**src/rtl/alu_seq_n.sv**
```systemverilog
// ---------------------------------------------------------------------------
// alu_seq_n
// WIDTH-bit registered ALU with a valid/ready handshake. Single-cycle ops
// (AND, OR, XOR, ADD, SUB, SLT, NOR) write their result on the accept edge.
// MUL is an unsigned shift-add multiplier that retires one bit of B per
// cycle. Only one operation is in flight at a time.
//
// Ports
//   Clock     rising-edge clock
//   Reset     synchronous, active-high reset (priority over all inputs)
//   Start     request, accepted on the edge where Start && InReady
//   A, B      operands, sampled on accept
//   Op        000 AND, 001 OR, 010 XOR, 011 ADD, 100 SUB, 101 SLT,
//             110 MUL, 111 NOR
//   InReady   high only in IDLE
//   OutValid  high only in DONE
//   OutReady  consumer accepts the result when OutValid && OutReady
//   Result    registered result
//   CarryOut  ADD carry; SUB/SLT no-borrow; MUL high half nonzero
//   Overflow  signed overflow for ADD/SUB/SLT
//   Zero      Result == 0
//
// CNT_W must satisfy 2**CNT_W > WIDTH so the iteration counter can reach
// WIDTH-1.
// ---------------------------------------------------------------------------
module alu_seq_n #(
    parameter int WIDTH = 16,
    parameter int CNT_W = 5
) (
    input  logic             Clock,
    input  logic             Reset,
    input  logic             Start,
    input  logic [WIDTH-1:0] A,
    input  logic [WIDTH-1:0] B,
    input  logic [2:0]       Op,
    output logic             InReady,
    output logic             OutValid,
    input  logic             OutReady,
    output logic [WIDTH-1:0] Result,
    output logic             CarryOut,
    output logic             Overflow,
    output logic             Zero
);

    localparam logic [2:0] OP_AND = 3'b000;
    localparam logic [2:0] OP_OR  = 3'b001;
    localparam logic [2:0] OP_XOR = 3'b010;
    localparam logic [2:0] OP_ADD = 3'b011;
    localparam logic [2:0] OP_SUB = 3'b100;
    localparam logic [2:0] OP_SLT = 3'b101;
    localparam logic [2:0] OP_MUL = 3'b110;
    localparam logic [2:0] OP_NOR = 3'b111;

    typedef enum logic [1:0] {
        S_IDLE = 2'b00,
        S_MUL  = 2'b01,
        S_DONE = 2'b10
    } state_t;

    state_t state_reg;
    state_t state_next;

    // FSM control strobes
    logic accept;
    logic load_alu;
    logic load_mul;
    logic mul_step;
    logic mul_last;

    // Result / flag registers
    logic [WIDTH-1:0] result_reg;
    logic             carry_reg;
    logic             ovf_reg;
    logic             zero_reg;

    // Multiplier state
    logic [2*WIDTH-1:0] acc_reg;
    logic [2*WIDTH-1:0] mcand_reg;
    logic [WIDTH-1:0]   mplier_reg;
    logic [CNT_W-1:0]   count_reg;
    logic [2*WIDTH-1:0] acc_next;

    // ------------------------------------------------------------------
    // Bitwise logic unit, one slice per bit
    // ------------------------------------------------------------------
    logic [WIDTH-1:0] and_bits;
    logic [WIDTH-1:0] or_bits;
    logic [WIDTH-1:0] xor_bits;
    logic [WIDTH-1:0] nor_bits;

    genvar gi;
    generate
        for (gi = 0; gi < WIDTH; gi = gi + 1) begin : g_logic_slice
            assign and_bits[gi] = A[gi] & B[gi];
            assign or_bits[gi]  = A[gi] | B[gi];
            assign xor_bits[gi] = A[gi] ^ B[gi];
            assign nor_bits[gi] = ~(A[gi] | B[gi]);
        end
    endgenerate

    // ------------------------------------------------------------------
    // Shared adder: ADD uses B, SUB/SLT use ~B with carry-in 1
    // ------------------------------------------------------------------
    logic             is_sub;
    logic [WIDTH-1:0] b_eff;
    logic [WIDTH:0]   sum_ext;
    logic             add_ovf;
    logic             slt_bit;

    assign is_sub  = (Op == OP_SUB) || (Op == OP_SLT);
    assign b_eff   = is_sub ? ~B : B;
    assign sum_ext = {1'b0, A} + {1'b0, b_eff} + {{WIDTH{1'b0}}, is_sub};
    // Overflow when both adder inputs share a sign that the sum does not
    assign add_ovf = (A[WIDTH-1] == b_eff[WIDTH-1]) &&
                     (sum_ext[WIDTH-1] != A[WIDTH-1]);
    // Signed less-than: sign of the difference, corrected by overflow
    assign slt_bit = sum_ext[WIDTH-1] ^ add_ovf;

    logic [WIDTH-1:0] alu_res;
    logic             alu_c;
    logic             alu_v;

    always_comb begin
        alu_res = '0;
        alu_c   = 1'b0;
        alu_v   = 1'b0;
        case (Op)
            OP_AND: alu_res = and_bits;
            OP_OR:  alu_res = or_bits;
            OP_XOR: alu_res = xor_bits;
            OP_NOR: alu_res = nor_bits;
            OP_ADD, OP_SUB: begin
                alu_res = sum_ext[WIDTH-1:0];
                alu_c   = sum_ext[WIDTH];
                alu_v   = add_ovf;
            end
            OP_SLT: begin
                alu_res = {{(WIDTH-1){1'b0}}, slt_bit};
                alu_c   = sum_ext[WIDTH];
                alu_v   = add_ovf;
            end
            default: begin
                // MUL results come from the multiplier path
                alu_res = '0;
            end
        endcase
    end

    // Partial-product accumulate for the current multiplier bit
    assign acc_next = acc_reg + (mplier_reg[0] ? mcand_reg : {(2*WIDTH){1'b0}});

    // ------------------------------------------------------------------
    // Control FSM
    // ------------------------------------------------------------------
    always_ff @(posedge Clock) begin
        if (Reset) begin
            state_reg <= S_IDLE;
        end else begin
            state_reg <= state_next;
        end
    end

    always_comb begin
        state_next = state_reg;
        InReady    = 1'b0;
        OutValid   = 1'b0;
        accept     = 1'b0;
        load_alu   = 1'b0;
        load_mul   = 1'b0;
        mul_step   = 1'b0;
        mul_last   = 1'b0;
        case (state_reg)
            S_IDLE: begin
                InReady = 1'b1;
                accept  = Start;
                if (Start) begin
                    if (Op == OP_MUL) begin
                        load_mul   = 1'b1;
                        state_next = S_MUL;
                    end else begin
                        load_alu   = 1'b1;
                        state_next = S_DONE;
                    end
                end
            end
            S_MUL: begin
                mul_step = 1'b1;
                if (count_reg == CNT_W'(WIDTH - 1)) begin
                    mul_last   = 1'b1;
                    state_next = S_DONE;
                end
            end
            S_DONE: begin
                OutValid = 1'b1;
                if (OutReady) begin
                    state_next = S_IDLE;
                end
            end
            default: begin
                state_next = S_IDLE;
            end
        endcase
    end

    // ------------------------------------------------------------------
    // Datapath registers
    // ------------------------------------------------------------------
    always_ff @(posedge Clock) begin
        if (Reset) begin
            result_reg <= '0;
            carry_reg  <= 1'b0;
            ovf_reg    <= 1'b0;
            zero_reg   <= 1'b1;
            acc_reg    <= '0;
            mcand_reg  <= '0;
            mplier_reg <= '0;
            count_reg  <= '0;
        end else begin
            if (load_alu) begin
                result_reg <= alu_res;
                carry_reg  <= alu_c;
                ovf_reg    <= alu_v;
                zero_reg   <= (alu_res == '0);
            end
            if (load_mul) begin
                acc_reg    <= '0;
                mcand_reg  <= {{WIDTH{1'b0}}, A};
                mplier_reg <= B;
                count_reg  <= '0;
            end
            if (mul_step) begin
                acc_reg    <= acc_next;
                mcand_reg  <= {mcand_reg[2*WIDTH-2:0], 1'b0};
                mplier_reg <= {1'b0, mplier_reg[WIDTH-1:1]};
                count_reg  <= count_reg + CNT_W'(1);
                // The last step writes straight from the final accumulator
                // so the result is ready the cycle DONE is entered.
                if (mul_last) begin
                    result_reg <= acc_next[WIDTH-1:0];
                    carry_reg  <= |acc_next[2*WIDTH-1:WIDTH];
                    ovf_reg    <= 1'b0;
                    zero_reg   <= (acc_next[WIDTH-1:0] == '0);
                end
            end
        end
    end

    assign Result   = result_reg;
    assign CarryOut = carry_reg;
    assign Overflow = ovf_reg;
    assign Zero     = zero_reg;

    // accept is kept for readability of the IDLE branch
    logic unused_ok;
    assign unused_ok = accept;

endmodule

```
**config.mk**
```make
export PLATFORM = ihp-sg13g2
export DESIGN_NAME = alu_seq_n
export DESIGN_NICKNAME = d
export VERILOG_FILES = /design/src/rtl/alu_seq_n.sv
export SDC_FILE = /design/constraint.sdc
export NUM_CORES = 1
export LEC_CHECK = 0
export BUFFER_PORTS_ARGS = -buffer_cell sg13g2_buf_2
export CORE_ASPECT_RATIO = 0.9
export CORE_UTILIZATION = 60
export DETAILED_ROUTE_END_ITERATION = 6
export PLACE_DENSITY_LB_ADDON = 0.08
export SLEW_MARGIN = 0
export SYNTH_ARGS = -nofsm -noshare
export SYNTH_HDL_FRONTEND = slang
export SYNTH_SLANG_ARGS = --single-unit
```
**constraint.sdc**
```tcl
create_clock -name Clock -period 3.2 [get_ports Clock]
set_clock_uncertainty 0.05 [all_clocks]
set_input_delay 0.32 -clock Clock [delete_from_list [all_inputs] [get_ports Clock]]
set_output_delay 0.32 -clock Clock [all_outputs]
set_load 0.1 [all_outputs]
```
* Yosys cells after proc, flatten, opt, wreduce, memory -nomap -nowiden
Index checks and enable logic that the tools add are counted.
Word-level totals: flip-flop bits (word level) 106, bits of input ports 39, output and inout port bits 21, word-level logic and storage cells 149
Cells by class: add/subtract/negate cells 4, eq/ne operators 15, mux-type cells 41, bitwise gates (word level) 66, reductions and logical operators 12
Operators with widths (number):
- two-way mux 32 bit | 5
- case mux 16 bit (6 select lines) | 1
- two-way mux 16 bit | 4
- adder 32 bit | 1
- zero test 16 bit | 2
- two-way mux 15 bit | 2
- two-way mux 1 bit | 22
- adder 16 x 16 -> 17 bit | 1
- adder 17 x 1 -> 17 bit | 1
- XOR 1 bit | 17
- AND 1 bit | 16
- NOT 1 bit | 16
- NOT 16 bit | 1
- OR 1 bit | 16
- OR reduction 16 bit | 1
- equality test 3 bit (second input constant) | 4
- two-way mux 5 bit | 2
- two-way mux 2 bit | 4
- equality test 3 x 2 -> 1 bit (second input constant) | 2
- inequality test 2 bit (second input constant) | 3
- case mux 2 bit (3 select lines) | 1
- adder 5 x 1 -> 5 bit (second input constant) | 1
- equality test 5 x 4 -> 1 bit (second input constant) | 1
- OR reduction 2 bit | 2
- 12 further kinds | 12

* Logic depth before layout (Yosys ltp)
Gate-level depths: netlist of the first run.
depth in word-level cells 13, mapped depth 19, mapped depth without buffers 14

* Worst setup path after synthesis of the first run
Ideal clock, no wire load.
kind in2reg, from input Op[2], to register result_reg[15] (netlist: Result[15]), setup time 0.117 ns, arrival time 2.384 ns, data required time 3.033 ns, setup slack 0.650 ns, stages on the path 19, path buffers 5, path through buf_8 nor2b_1 buf_8 xnor2_1 nand2_1 nand3_1 buf_4 o21ai_1 nand4_1 buf_4 a21oi_2 a21oi_2 a221oi_1 nand3_1 a22oi_1 buf_8 a21o_1 and4_1 a21o_1
Between the ends: cells in the longest elaborated chain, start to end 9, elaborated cells on any way between the ends 20, those cells by class add/sub (2); eq/ne (7); mux (8); reduce/logical (3)
Ends and longest elaborated chain:
- from (decl) | line 35 | input logic [2:0] Op,
- equality test 3 bit | line 110, 127
- logical OR 1 bit | line 110 | assign is_sub = (Op == OP_SUB) || (Op == OP_SLT);
- two-way mux 16 bit | line 111 | assign b_eff = is_sub ? ~B : B;
- adder 16 x 16 -> 17 bit | line 112 | assign sum_ext = {1'b0, A} + {1'b0, b_eff} + {{WIDTH{1'b0}}, is_sub};
- adder 17 x 1 -> 17 bit | line 112
- case mux 16 bit (6 select lines) | line 127 | case (Op)
- two-way mux 16 bit (*) | line 219 | if (load_alu) begin
- two-way mux 16 bit | line 238 | if (mul_last) begin
- two-way mux 16 bit (*) | line 231 | if (mul_step) begin
- to (signal assigned) | line 220 | result_reg <= alu_res;
- to (signal assigned) | line 239 | result_reg <= acc_next[WIDTH-1:0];
- to (decl) | line 71 | logic [WIDTH-1:0] result_reg;
Mark *: on every way between the ends. The rest lies on a longest branch, timed or not. A chain may end at the register's enable or synchronous reset.

* Worst setup path after layout of the first run
from register mplier_reg[0], to register carry_reg (netlist: CarryOut)
Between the ends: cells in the longest elaborated chain, start to end 5
Ends and longest elaborated chain:
- from (decl) | line 79 | logic [WIDTH-1:0] mplier_reg;
- from (signal assigned) | line 234 | mplier_reg <= {1'b0, mplier_reg[WIDTH-1:1]};
- two-way mux 32 bit | line 150 | assign acc_next = acc_reg + (mplier_reg[0] ? mcand_reg : {(2*WIDTH){1'b0}});
- adder 32 bit | line 150
- OR reduction 16 bit | line 240 | carry_reg <= |acc_next[2*WIDTH-1:WIDTH];
- two-way mux 1 bit | line 238
- two-way mux 1 bit | line 231
- to (signal assigned) | line 221 | carry_reg <= alu_c;
- to (signal assigned) | line 240
- to (decl) | line 72 | logic carry_reg;
Every way passes these cells.

==> flow_summary.ini, run 1 <==
[run_status]
status = complete, but fails checks
violations = fanout limit

[clocking]
cts_setup_buffers = 0
tritoncts = built
clockBufferDepth = 2
clock_latency_ns = 0.30
cts_resized = 0
h-tree-depth = 4
clk_pin_slew_worst_paths_ns = 0.03
cts_root_buf = buf_8
cts_buffers = 17
postCtsHoldBufs = 0
numClockSinks = 106

[floorplan]
fp.dieW_um = 229
start_util_pct = 61.7
core_um2 = 32800
well_tap_count = 0
core.rowCount = 45
die_area_um2 = 47800
die_y_um = 209
ios = 60

[setup_path]
crit_fanout = 8
worstPathArrival_ns = 3.03
worstPathRequired_ns = 3.32
critical_path_class = reg -> reg
end_kind = register
critPathLaunchType = register

[drt]
wl_um = 46300
drtIter0Drc = 832
drt_first_pass_iters = 5
wire_per_inst_um = 25.0
drtAntennaViolNets = 0
num_vias = 12000
drc_errors = 0
routed_via_density = 6.47

[sta]
grt_setup_unrepaired = no
fin_tns_setup_ns = 0
drv_fanout = 1
drv_slew = 0
slew_headroom_pct = 76.0
min_period_ns = 2.91
hold_viol_final = 0
fmax_mhz = 344
finalCritPeriodShare_pct = 90.8
finalSetupViolCount = 0
tightest_slew_ns = 0.601

[power]
p_total_mw = 3.60
irDropWorstVdd_mv = 5.86
power_density_nw_per_um2 = 167
leakagePower_nw = 776

[global_routing]
antenna_found_initial = 0
first_global_vias = 11600
track_usage_pct = 12.6
use_metal2_pct = 28.3
grtUsagemetal4_pct = 0.0713
overflow = 0
grt_pass1_wl_um = 73200
top_usage_layer = Metal2
grt_max_degree = 17
gr-usage-metal3_pct = 22.5

[layout]
finish.net_count = 1888
antenna_cells = 0
fillers = 1839
syn_to_final_growth_pct = 6.84
layoutNonFillerInstCount = 1853
final_util_pct = 65.9
drive_gt1_share_pct = 4.86

[place]
place_congestion = 0.524
dp_cells = 1830
dpl.hpwl_um = 37100
port_buffers = 59

[synth]
synth-seq-cells = 106
yosysUniqueCellTypes = 36
ys_seq_area_share_pct = 25.7
ys_warn_count = 1
syn_area_um2 = 20200
avgSynthCellArea_um2 = 11.7
synthCells = 1736

[worst_hold_path]
worstHoldPathType = in -> reg

[job]
maxCapViolCount = 0
-- per-layer routing --
| metal | wire length, µm | vias up |
|---|---|---|
| Metal3 | 22700 | 445 |
| Metal2 | 21200 | 5446 |
| Metal5 | 60 | - |
| Metal1 | - | 6089 |
| Metal4 | 2390 | 6 |
-- kinds of logic (layout without fill, tap and decap cells) --
family	after synthesis	after routing	share of synthesized area [%]
AND/OR/NAND/NOR	718	718	30.2
AO/OA/AOI/OAI	513	513	25.3
buffers and inverters	296	308	11.2
flip-flops	106	106	25.7
XOR/XNOR	84	84	6.02
multiplexers	18	18	1.61
other	1	106	0.0359
-- path summary, 6_finish.rpt --
path / startpoint / endpoint / slack [ns] / cells after the start
setup reg to reg: mplier_reg[0] / CarryOut / 0.29 / 17
hold / removal: Reset / mplier_reg[10] / 0.16 / 2
hold reg to reg: mplier_reg[2] / mplier_reg[1] / 0.25 / 2
setup / recovery: mplier_reg[0] / CarryOut / 0.29 / 17
-- Yosys cell counts --
master | n | share of area, %
a21o_1 | 42 | 2.6
a21oi_1 | 217 | 9.7
a21oi_2 | 5 | 0.36
a221oi_1 | 27 | 1.9
a22oi_1 | 76 | 4.1
and2_1 | 46 | 2.1
and3_1 | 8 | 0.50
and3_2 | 1 | 0.063
and4_1 | 13 | 0.93
buf_1 | 204 | 7.3
buf_2 | 23 | 1.0
buf_4 | 7 | 0.50
buf_8 | 7 | 0.82
dfrbpq_1 | 106 | 26
inv_1 | 54 | 1.5
inv_2 | 1 | 0.036
mux2_1 | 18 | 1.6
nand2_1 | 224 | 8.0
nand2b_1 | 20 | 0.90
nand2b_2 | 1 | 0.072
nand3_1 | 101 | 4.5
nand3b_1 | 11 | 0.69
nand4_1 | 20 | 1.1
nor2_1 | 146 | 5.2
nor2_2 | 1 | 0.054
nor2b_1 | 45 | 2.0
nor3_1 | 32 | 1.4
nor4_1 | 9 | 0.48
nor4_2 | 2 | 0.22
o21ai_1 | 146 | 6.5
or2_1 | 26 | 1.2
or3_1 | 9 | 0.56
or4_1 | 3 | 0.22
tiehi | 1 | 0.036
xnor2_1 | 50 | 3.6
xor2_1 | 34 | 2.4
-- final cells by class --
| class | count | area, µm² | area share (%) |
|---|---|---|---|
| Clock buffer | 17 | 749 | 3.47 |
| Clock inverter | 6 | 32.7 | 0.151 |
| Sequential cell | 106 | 5190 | 24.0 |
| Multi-Input combinational cell | 1333 | 12800 | 59.1 |
| Timing Repair Buffer | 230 | 1800 | 8.31 |
| Inverter | 55 | 301 | 1.39 |
| Tie cell | 106 | 769 | 3.56 |
-- cell usage in the layout, fill, tap and decap left out, types with 2 or more instances in the layout --
master and count:
o21ai_1 146, buf_2 61, a21o_1 42, inv_1 60
nand3b_1 11, nor3_1 32, tiehi 106, nor2_1 146
buf_16 16, or2_1 26, a21oi_1 217, nor4_2 2
or4_1 3, and4_1 13, nand3_1 101, mux2_1 18
dfrbpq_1 106, nand2_1 224, nor2b_1 45, xnor2_1 50
a22oi_1 76, a21oi_2 5, and2_1 46, nor4_1 9
xor2_1 34, nand2b_1 20, or3_1 9, nand4_1 20
a221oi_1 27, buf_1 168, buf_8 2, and3_1 8
-- critical path, cell delays in order (launching register included) --
cell and delay (ns):
dfrbpq_1 0.21, buf_8 0.10, buf_1 0.08, buf_1 0.15
buf_1 0.20, nand2_1 0.10, xor2_1 0.15, or4_1 0.15
or3_1 0.09, a21oi_1 0.06, o21ai_1 0.24, a21oi_1 0.14
nor4_2 0.28, a21oi_1 0.08, nor3_1 0.14, xnor2_1 0.18
xor2_1 0.25, a21oi_1 0.11
-- power by group --
part / switching (mW) / internal [mW]
clock: 0.405 / 0.754
combinational: 0.413 / 0.185
sequential: 0.0163 / 1.83
-- per-stage QoR --
step / worst slack [ns] / instance area, µm² / hold WS (ns)
2_1_floorplan: 0.650 / 21000 / 0.232
3_3_place_gp: 0.224 / 20800 / 0.240
3_5_place_dp: 0.146 / 20800 / 0.249
4_1_cts: 0.301 / 21600 / 0.145
5_1_grt: 0.0158 / 21600 / 0.142
6_report: 0.293 / 21600 / 0.163
Note: power is estimated with default switching activity, not from simulation.
==> inputs of run 2 (changes only) <==
--- a/config.mk
+++ b/config.mk
@@ -7,6 +7,7 @@
 export LEC_CHECK = 0
 export BUFFER_PORTS_ARGS = -buffer_cell sg13g2_buf_2
 export CORE_ASPECT_RATIO = 0.9
+export CORE_MARGIN = 24
 export CORE_UTILIZATION = 60
 export DETAILED_ROUTE_END_ITERATION = 6
 export PLACE_DENSITY_LB_ADDON = 0.08
==> constraint.sdc (replaced) <==
create_clock -name Clock -period 3.2 [get_ports Clock]
set_clock_uncertainty 0.05 [all_clocks]
set_input_delay 0.48 -clock Clock [delete_from_list [all_inputs] [get_ports Clock]]
set_output_delay 0.48 -clock Clock [all_outputs]
set_load 0.1 [all_outputs]
==> flow_summary.ini, run 2 (synthesis gave the netlist of run 1 again) <==
[layout]
layout_commonest_cell = nand2_1
drive_gt1_share_pct = 4.83
antenna_cells = 0
multi_input_area_um2 = 12800
layoutNonFillerInstCount = 1862
finish.net_count = 1897
stdcell_area_um2 = 21700
mostFrequentLayoutCells = 224 x nand2_1, 217 x a21oi_1, 177 x buf_1
syn_to_final_growth_pct = 7.09
final_util_pct = 65.9
fillers = 1818
area.sequential_um2 = 5190

[global_routing]
grt_max_degree = 17
antenna_found_initial = 0
gr-usage-metal3_pct = 20.3
first_global_vias = 11800
top_usage_layer = Metal2
track_usage_pct = 11.5
grt_pass1_wl_um = 74100
grtUsagemetal4_pct = 0.205
use_metal2_pct = 25.9
overflow = 0

[worst_hold_path]
min-delay-start = mplier_reg[13]
worstHoldPathType = reg -> reg
hold_depth = 2

[sta]
fin_tns_setup_ns = 0
finalCritPeriodShare_pct = 92.5
setup_ws_ns = 0.240
finalSetupViolCount = 0
hold_viol_final = 0
grt_setup_unrepaired = no
tightest_slew_ns = 0.655
fmax_mhz = 338
drv_fanout = 1
slew_headroom_pct = 73.9
min_period_ns = 2.96
hold_slack_ns = 0.255
drv_slew = 0

[floorplan]
fp.dieW_um = 242
ios = 60
core.rowCount = 45
well_tap_count = 0
die_area_um2 = 53700
core_um2 = 32900
start_util_pct = 61.5
die_y_um = 222

[place]
place_congestion = 0.535
post_dp_cell_area_um2 = 20900
dp_cells = 1836
dpl.hpwl_um = 37700
dp_slack_ns = -0.0697
port_buffers = 59

[power]
irDropWorstVdd_mv = 6.86
pwr-share-seq_pct = 51.3
p_switching_mw = 0.832
switching_share_pct = 23.1
p_total_mw = 3.61
p_clk_share_pct = 32.0
power.internal_mw = 2.77
p_comb_share_pct = 16.7
power_density_nw_per_um2 = 166
leakagePower_nw = 781

[drt]
drtIter0Drc = 872
wire_per_inst_um = 25.1
drc_errors = 0
wl_um = 46700
drt_first_pass_iters = 5
num_vias = 12200
drtAntennaViolNets = 0
routed_via_density = 6.53

[setup_path]
cp_common_cell = a21o_1
crit_fanout = 8
critPathSlowestCell = nand4_1
r2r_cells = 14
r2r-start = mcand_reg[0]
worstSetupStartpoint = B[1]
critPathLaunchType = primary input
end_kind = register
slowest_delay_ns = 0.27
worstPathRequired_ns = 3.33
path_cells = buf_2 > nand3b_1 > a21o_1 > nand4_1 > nand3_1 > o21ai_1 > nand4_1 > buf_1 > a21oi_2 > nand2_1 > a221oi_1 > nand3_1 > a22oi_1 > buf_2 > a21o_1 > and4_1 > a21o_1
critical_path_class = in -> reg
worstPathArrival_ns = 3.09

[job]
maxCapViolCount = 0

[clocking]
cts_root_buf = buf_8
cts_resized = 0
postCtsHoldBufs = 0
clock_latency_ns = 0.30
clk_pin_slew_worst_paths_ns = 0.03
clockBufferDepth = 2
numClockSinks = 106
cts_setup_buffers = 0
h-tree-depth = 4
cts_buffers = 17
tritoncts = built

[run_status]
violations = fanout limit
status = complete, but fails checks
run 2: worst max-delay path, delay by kind of cell:
| family | cells | cell delay (ns) |
|---|---|---|
| and+or+nand+nor | 7 | 1.16 |
| AOI/OAI and AO/OA | 7 | 1.06 |
| buffers and inverters | 3 | 0.40 |
run 2: cell type report:
cell class | count | share of cell area (%)
Tie cell | 106 | 3.55
Clock inverter | 6 | 0.151
Clock buffer | 17 | 3.46
Inverter | 55 | 1.39
Sequential cell | 106 | 24.0
Timing Repair Buffer | 239 | 8.52
Multi-Input combinational cell | 1333 | 59.0
run 2: metal layers:
| metal | wire (µm) | share of wire, % | up-vias |
|---|---|---|---|
| Metal1 | - | - | 6123 |
| Metal2 | 20900 | 45 | 5528 |
| Metal3 | 23100 | 50 | 489 |
| Metal4 | 2460 | 5.3 | 23 |
| Metal5 | 134 | 0.29 | - |
run 2: power groups by stage:
stage / Sequential, mW / Combinational (mW) / Clock (mW)
after floorplan: 1.92 / 0.400 / 0
after global placement: 1.86 / 0.572 / 0
after detailed placement: 1.87 / 0.583 / 0
after CTS: 1.85 / 0.585 / 1.17
after global routing: 1.85 / 0.656 / 1.22
final: 1.85 / 0.604 / 1.15
run 2: final timing paths:
check,endpoint,slack (ns)
hold / removal,mplier_reg[12],0.26
setup reg to reg,CarryOut,0.25
setup / recovery,Result[15],0.24
hold reg to reg,mplier_reg[12],0.26
==> inputs of run 3 (changes only) <==
--- a/config.mk
+++ b/config.mk
@@ -11,6 +11,7 @@
 export CORE_UTILIZATION = 60
 export DETAILED_ROUTE_END_ITERATION = 6
 export PLACE_DENSITY_LB_ADDON = 0.08
+export REMOVE_ABC_BUFFERS = 1
 export SLEW_MARGIN = 0
 export SYNTH_ARGS = -nofsm -noshare
 export SYNTH_HDL_FRONTEND = slang
==> constraint.sdc (replaced) <==
create_clock -name Clock -period 3.77 [get_ports Clock]
set_clock_uncertainty 0.05 [all_clocks]
set_input_delay 0.5655 -clock Clock [delete_from_list [all_inputs] [get_ports Clock]]
set_output_delay 0.5655 -clock Clock [all_outputs]
set_load 0.1 [all_outputs]
==> flow_summary.ini, run 3 (synthesis gave the netlist of run 1 again) <==
[floorplan]
ios = 60
die_area_um2 = 53700
start_util_pct = 61.5
die_y_um = 222
core.rowCount = 45
well_tap_count = 0
fp.dieW_um = 242
core_um2 = 32900

[setup_path]
rrSetupSlack_ns = 0.80
end_kind = register
critPathSlowestCell = nand4_1
critical_path_class = in -> reg
cp_num_buf_inv = 3
cp_common_cell = a21o_1
worstPathArrival_ns = 3.47
cpLargestDelayFamily = compound AO/OA/AOI/OAI gates
slowest_delay_ns = 0.36
crit_fanout = 6
endpoint = Result[15]
worstPathRequired_ns = 3.90
r2r-start = mplier_reg[0]
worstSetupStartpoint = Op[2]
r2r_cells = 18
path_cells = buf_2 > buf_1 > nand3b_1 > a21o_1 > nand4_1 > nand3_1 > o21ai_1 > nand4_1 > a21oi_2 > a21oi_2 > a221oi_1 > nand3_1 > a22oi_1 > buf_1 > a21o_1 > and4_1 > a21o_1
critPathLaunchType = primary input
crit_cells = 17
reg2reg_to = CarryOut

[drt]
wire_per_inst_um = 25.4
drtIter0Drc = 867
drtAntennaViolNets = 0
routed_via_density = 6.49
drc_errors = 0
num_vias = 12000
wl_um = 46900
drt_first_pass_iters = 5

[layout]
syn_to_final_growth_pct = 6.53
drive_gt1_share_pct = 4.93
antenna_cells = 0
layout_commonest_cell = nand2_1
area.sequential_um2 = 5190
mostFrequentLayoutCells = 224 x nand2_1, 217 x a21oi_1, 160 x buf_1
multi_input_area_um2 = 12800
finish.net_count = 1881
fillers = 1862
stdcell_area_um2 = 21600

[global_routing]
antenna_found_initial = 0
grt_pass1_wl_um = 73900
track_usage_pct = 11.4
first_global_vias = 11600
overflow = 0
grt_max_degree = 17

[place]
port_buffers = 59
dpl.hpwl_um = 37400
place_congestion = 0.512
post_dp_cell_area_um2 = 20800

[power]
leakagePower_nw = 775
irDropWorstVdd_mv = 6.38
power_density_nw_per_um2 = 142
p_total_mw = 3.06

[sta]
fin_tns_setup_ns = 0
slew_headroom_pct = 81.6
drv_slew = 0
fmax_mhz = 299
tightest_slew_ns = 0.462
min_period_ns = 3.34
grt_setup_unrepaired = no
drv_fanout = 1
hold_slack_ns = 0.252
hold_viol_final = 0
finalCritPeriodShare_pct = 88.7
finalSetupViolCount = 0

[clocking]
postCtsHoldBufs = 0
clockBufferDepth = 2
cts_root_buf = buf_8
clock_latency_ns = 0.30
cts_resized = 0
numClockSinks = 106
clk_pin_slew_worst_paths_ns = 0.03
cts_setup_buffers = 0
cts_buffers = 17
tritoncts = built
h-tree-depth = 4

[run_status]
status = complete, but fails checks
violations = fanout limit

[worst_hold_path]
worstHoldPathType = reg -> reg

[job]
maxCapViolCount = 0
## run 3: worst min-delay path, cell delays in order (launching register included)
cell,delay [ns]
dfrbpq_1,0.18
a21oi_1,0.07
nor2_1,0.03
## run 3: layout make-up
cell class	count	share of cell area [%]
inverters	55	1.40
tie cells	106	3.57
repair buffers	223	8.04
clock buffers	17	3.48
multi-input cells	1333	59.3
flip-flops and latches	106	24.1
clock inverters	6	0.151
## run 3: worst min path at each step
stage	startpoint	to	slack (ns)	cells after the start
3_5_place_dp	mplier_reg[3]	mplier_reg[2]	0.24	2
5_1_grt	mplier_reg[3]	mplier_reg[2]	0.25	2
6_report	mplier_reg[3]	mplier_reg[2]	0.25	2
3_3_place_gp	mplier_reg[10]	mplier_reg[9]	0.24	2
2_1_floorplan	mcand_reg[31]	mcand_reg[31]	0.23	2
4_1_cts	mplier_reg[3]	mplier_reg[2]	0.24	2
## run 3: per-stage QoR
step	utilization (%)	std cells	worst slack, ns
2_1_floorplan	-	1600	0.171
4_1_cts	65.5	1846	0.517
5_1_grt	65.5	1846	0.168
3_5_place_dp	63.2	1823	0.226
3_3_place_gp	63.2	1823	0.364
6_report	65.5	1846	0.427
## run 3: report_power, final
part	internal (mW)	switching, mW
clock	0.640	0.345
sequential	1.55	0.0150
combinational	0.156	0.351
## run 3: metal layers
layer	up-vias	track usage (%)	wire length, µm
Metal1	6079	-	-
Metal2	5461	26.8	22200
Metal3	432	19.4	22300
Metal4	4	0.345	2400
Metal5	-	0	10
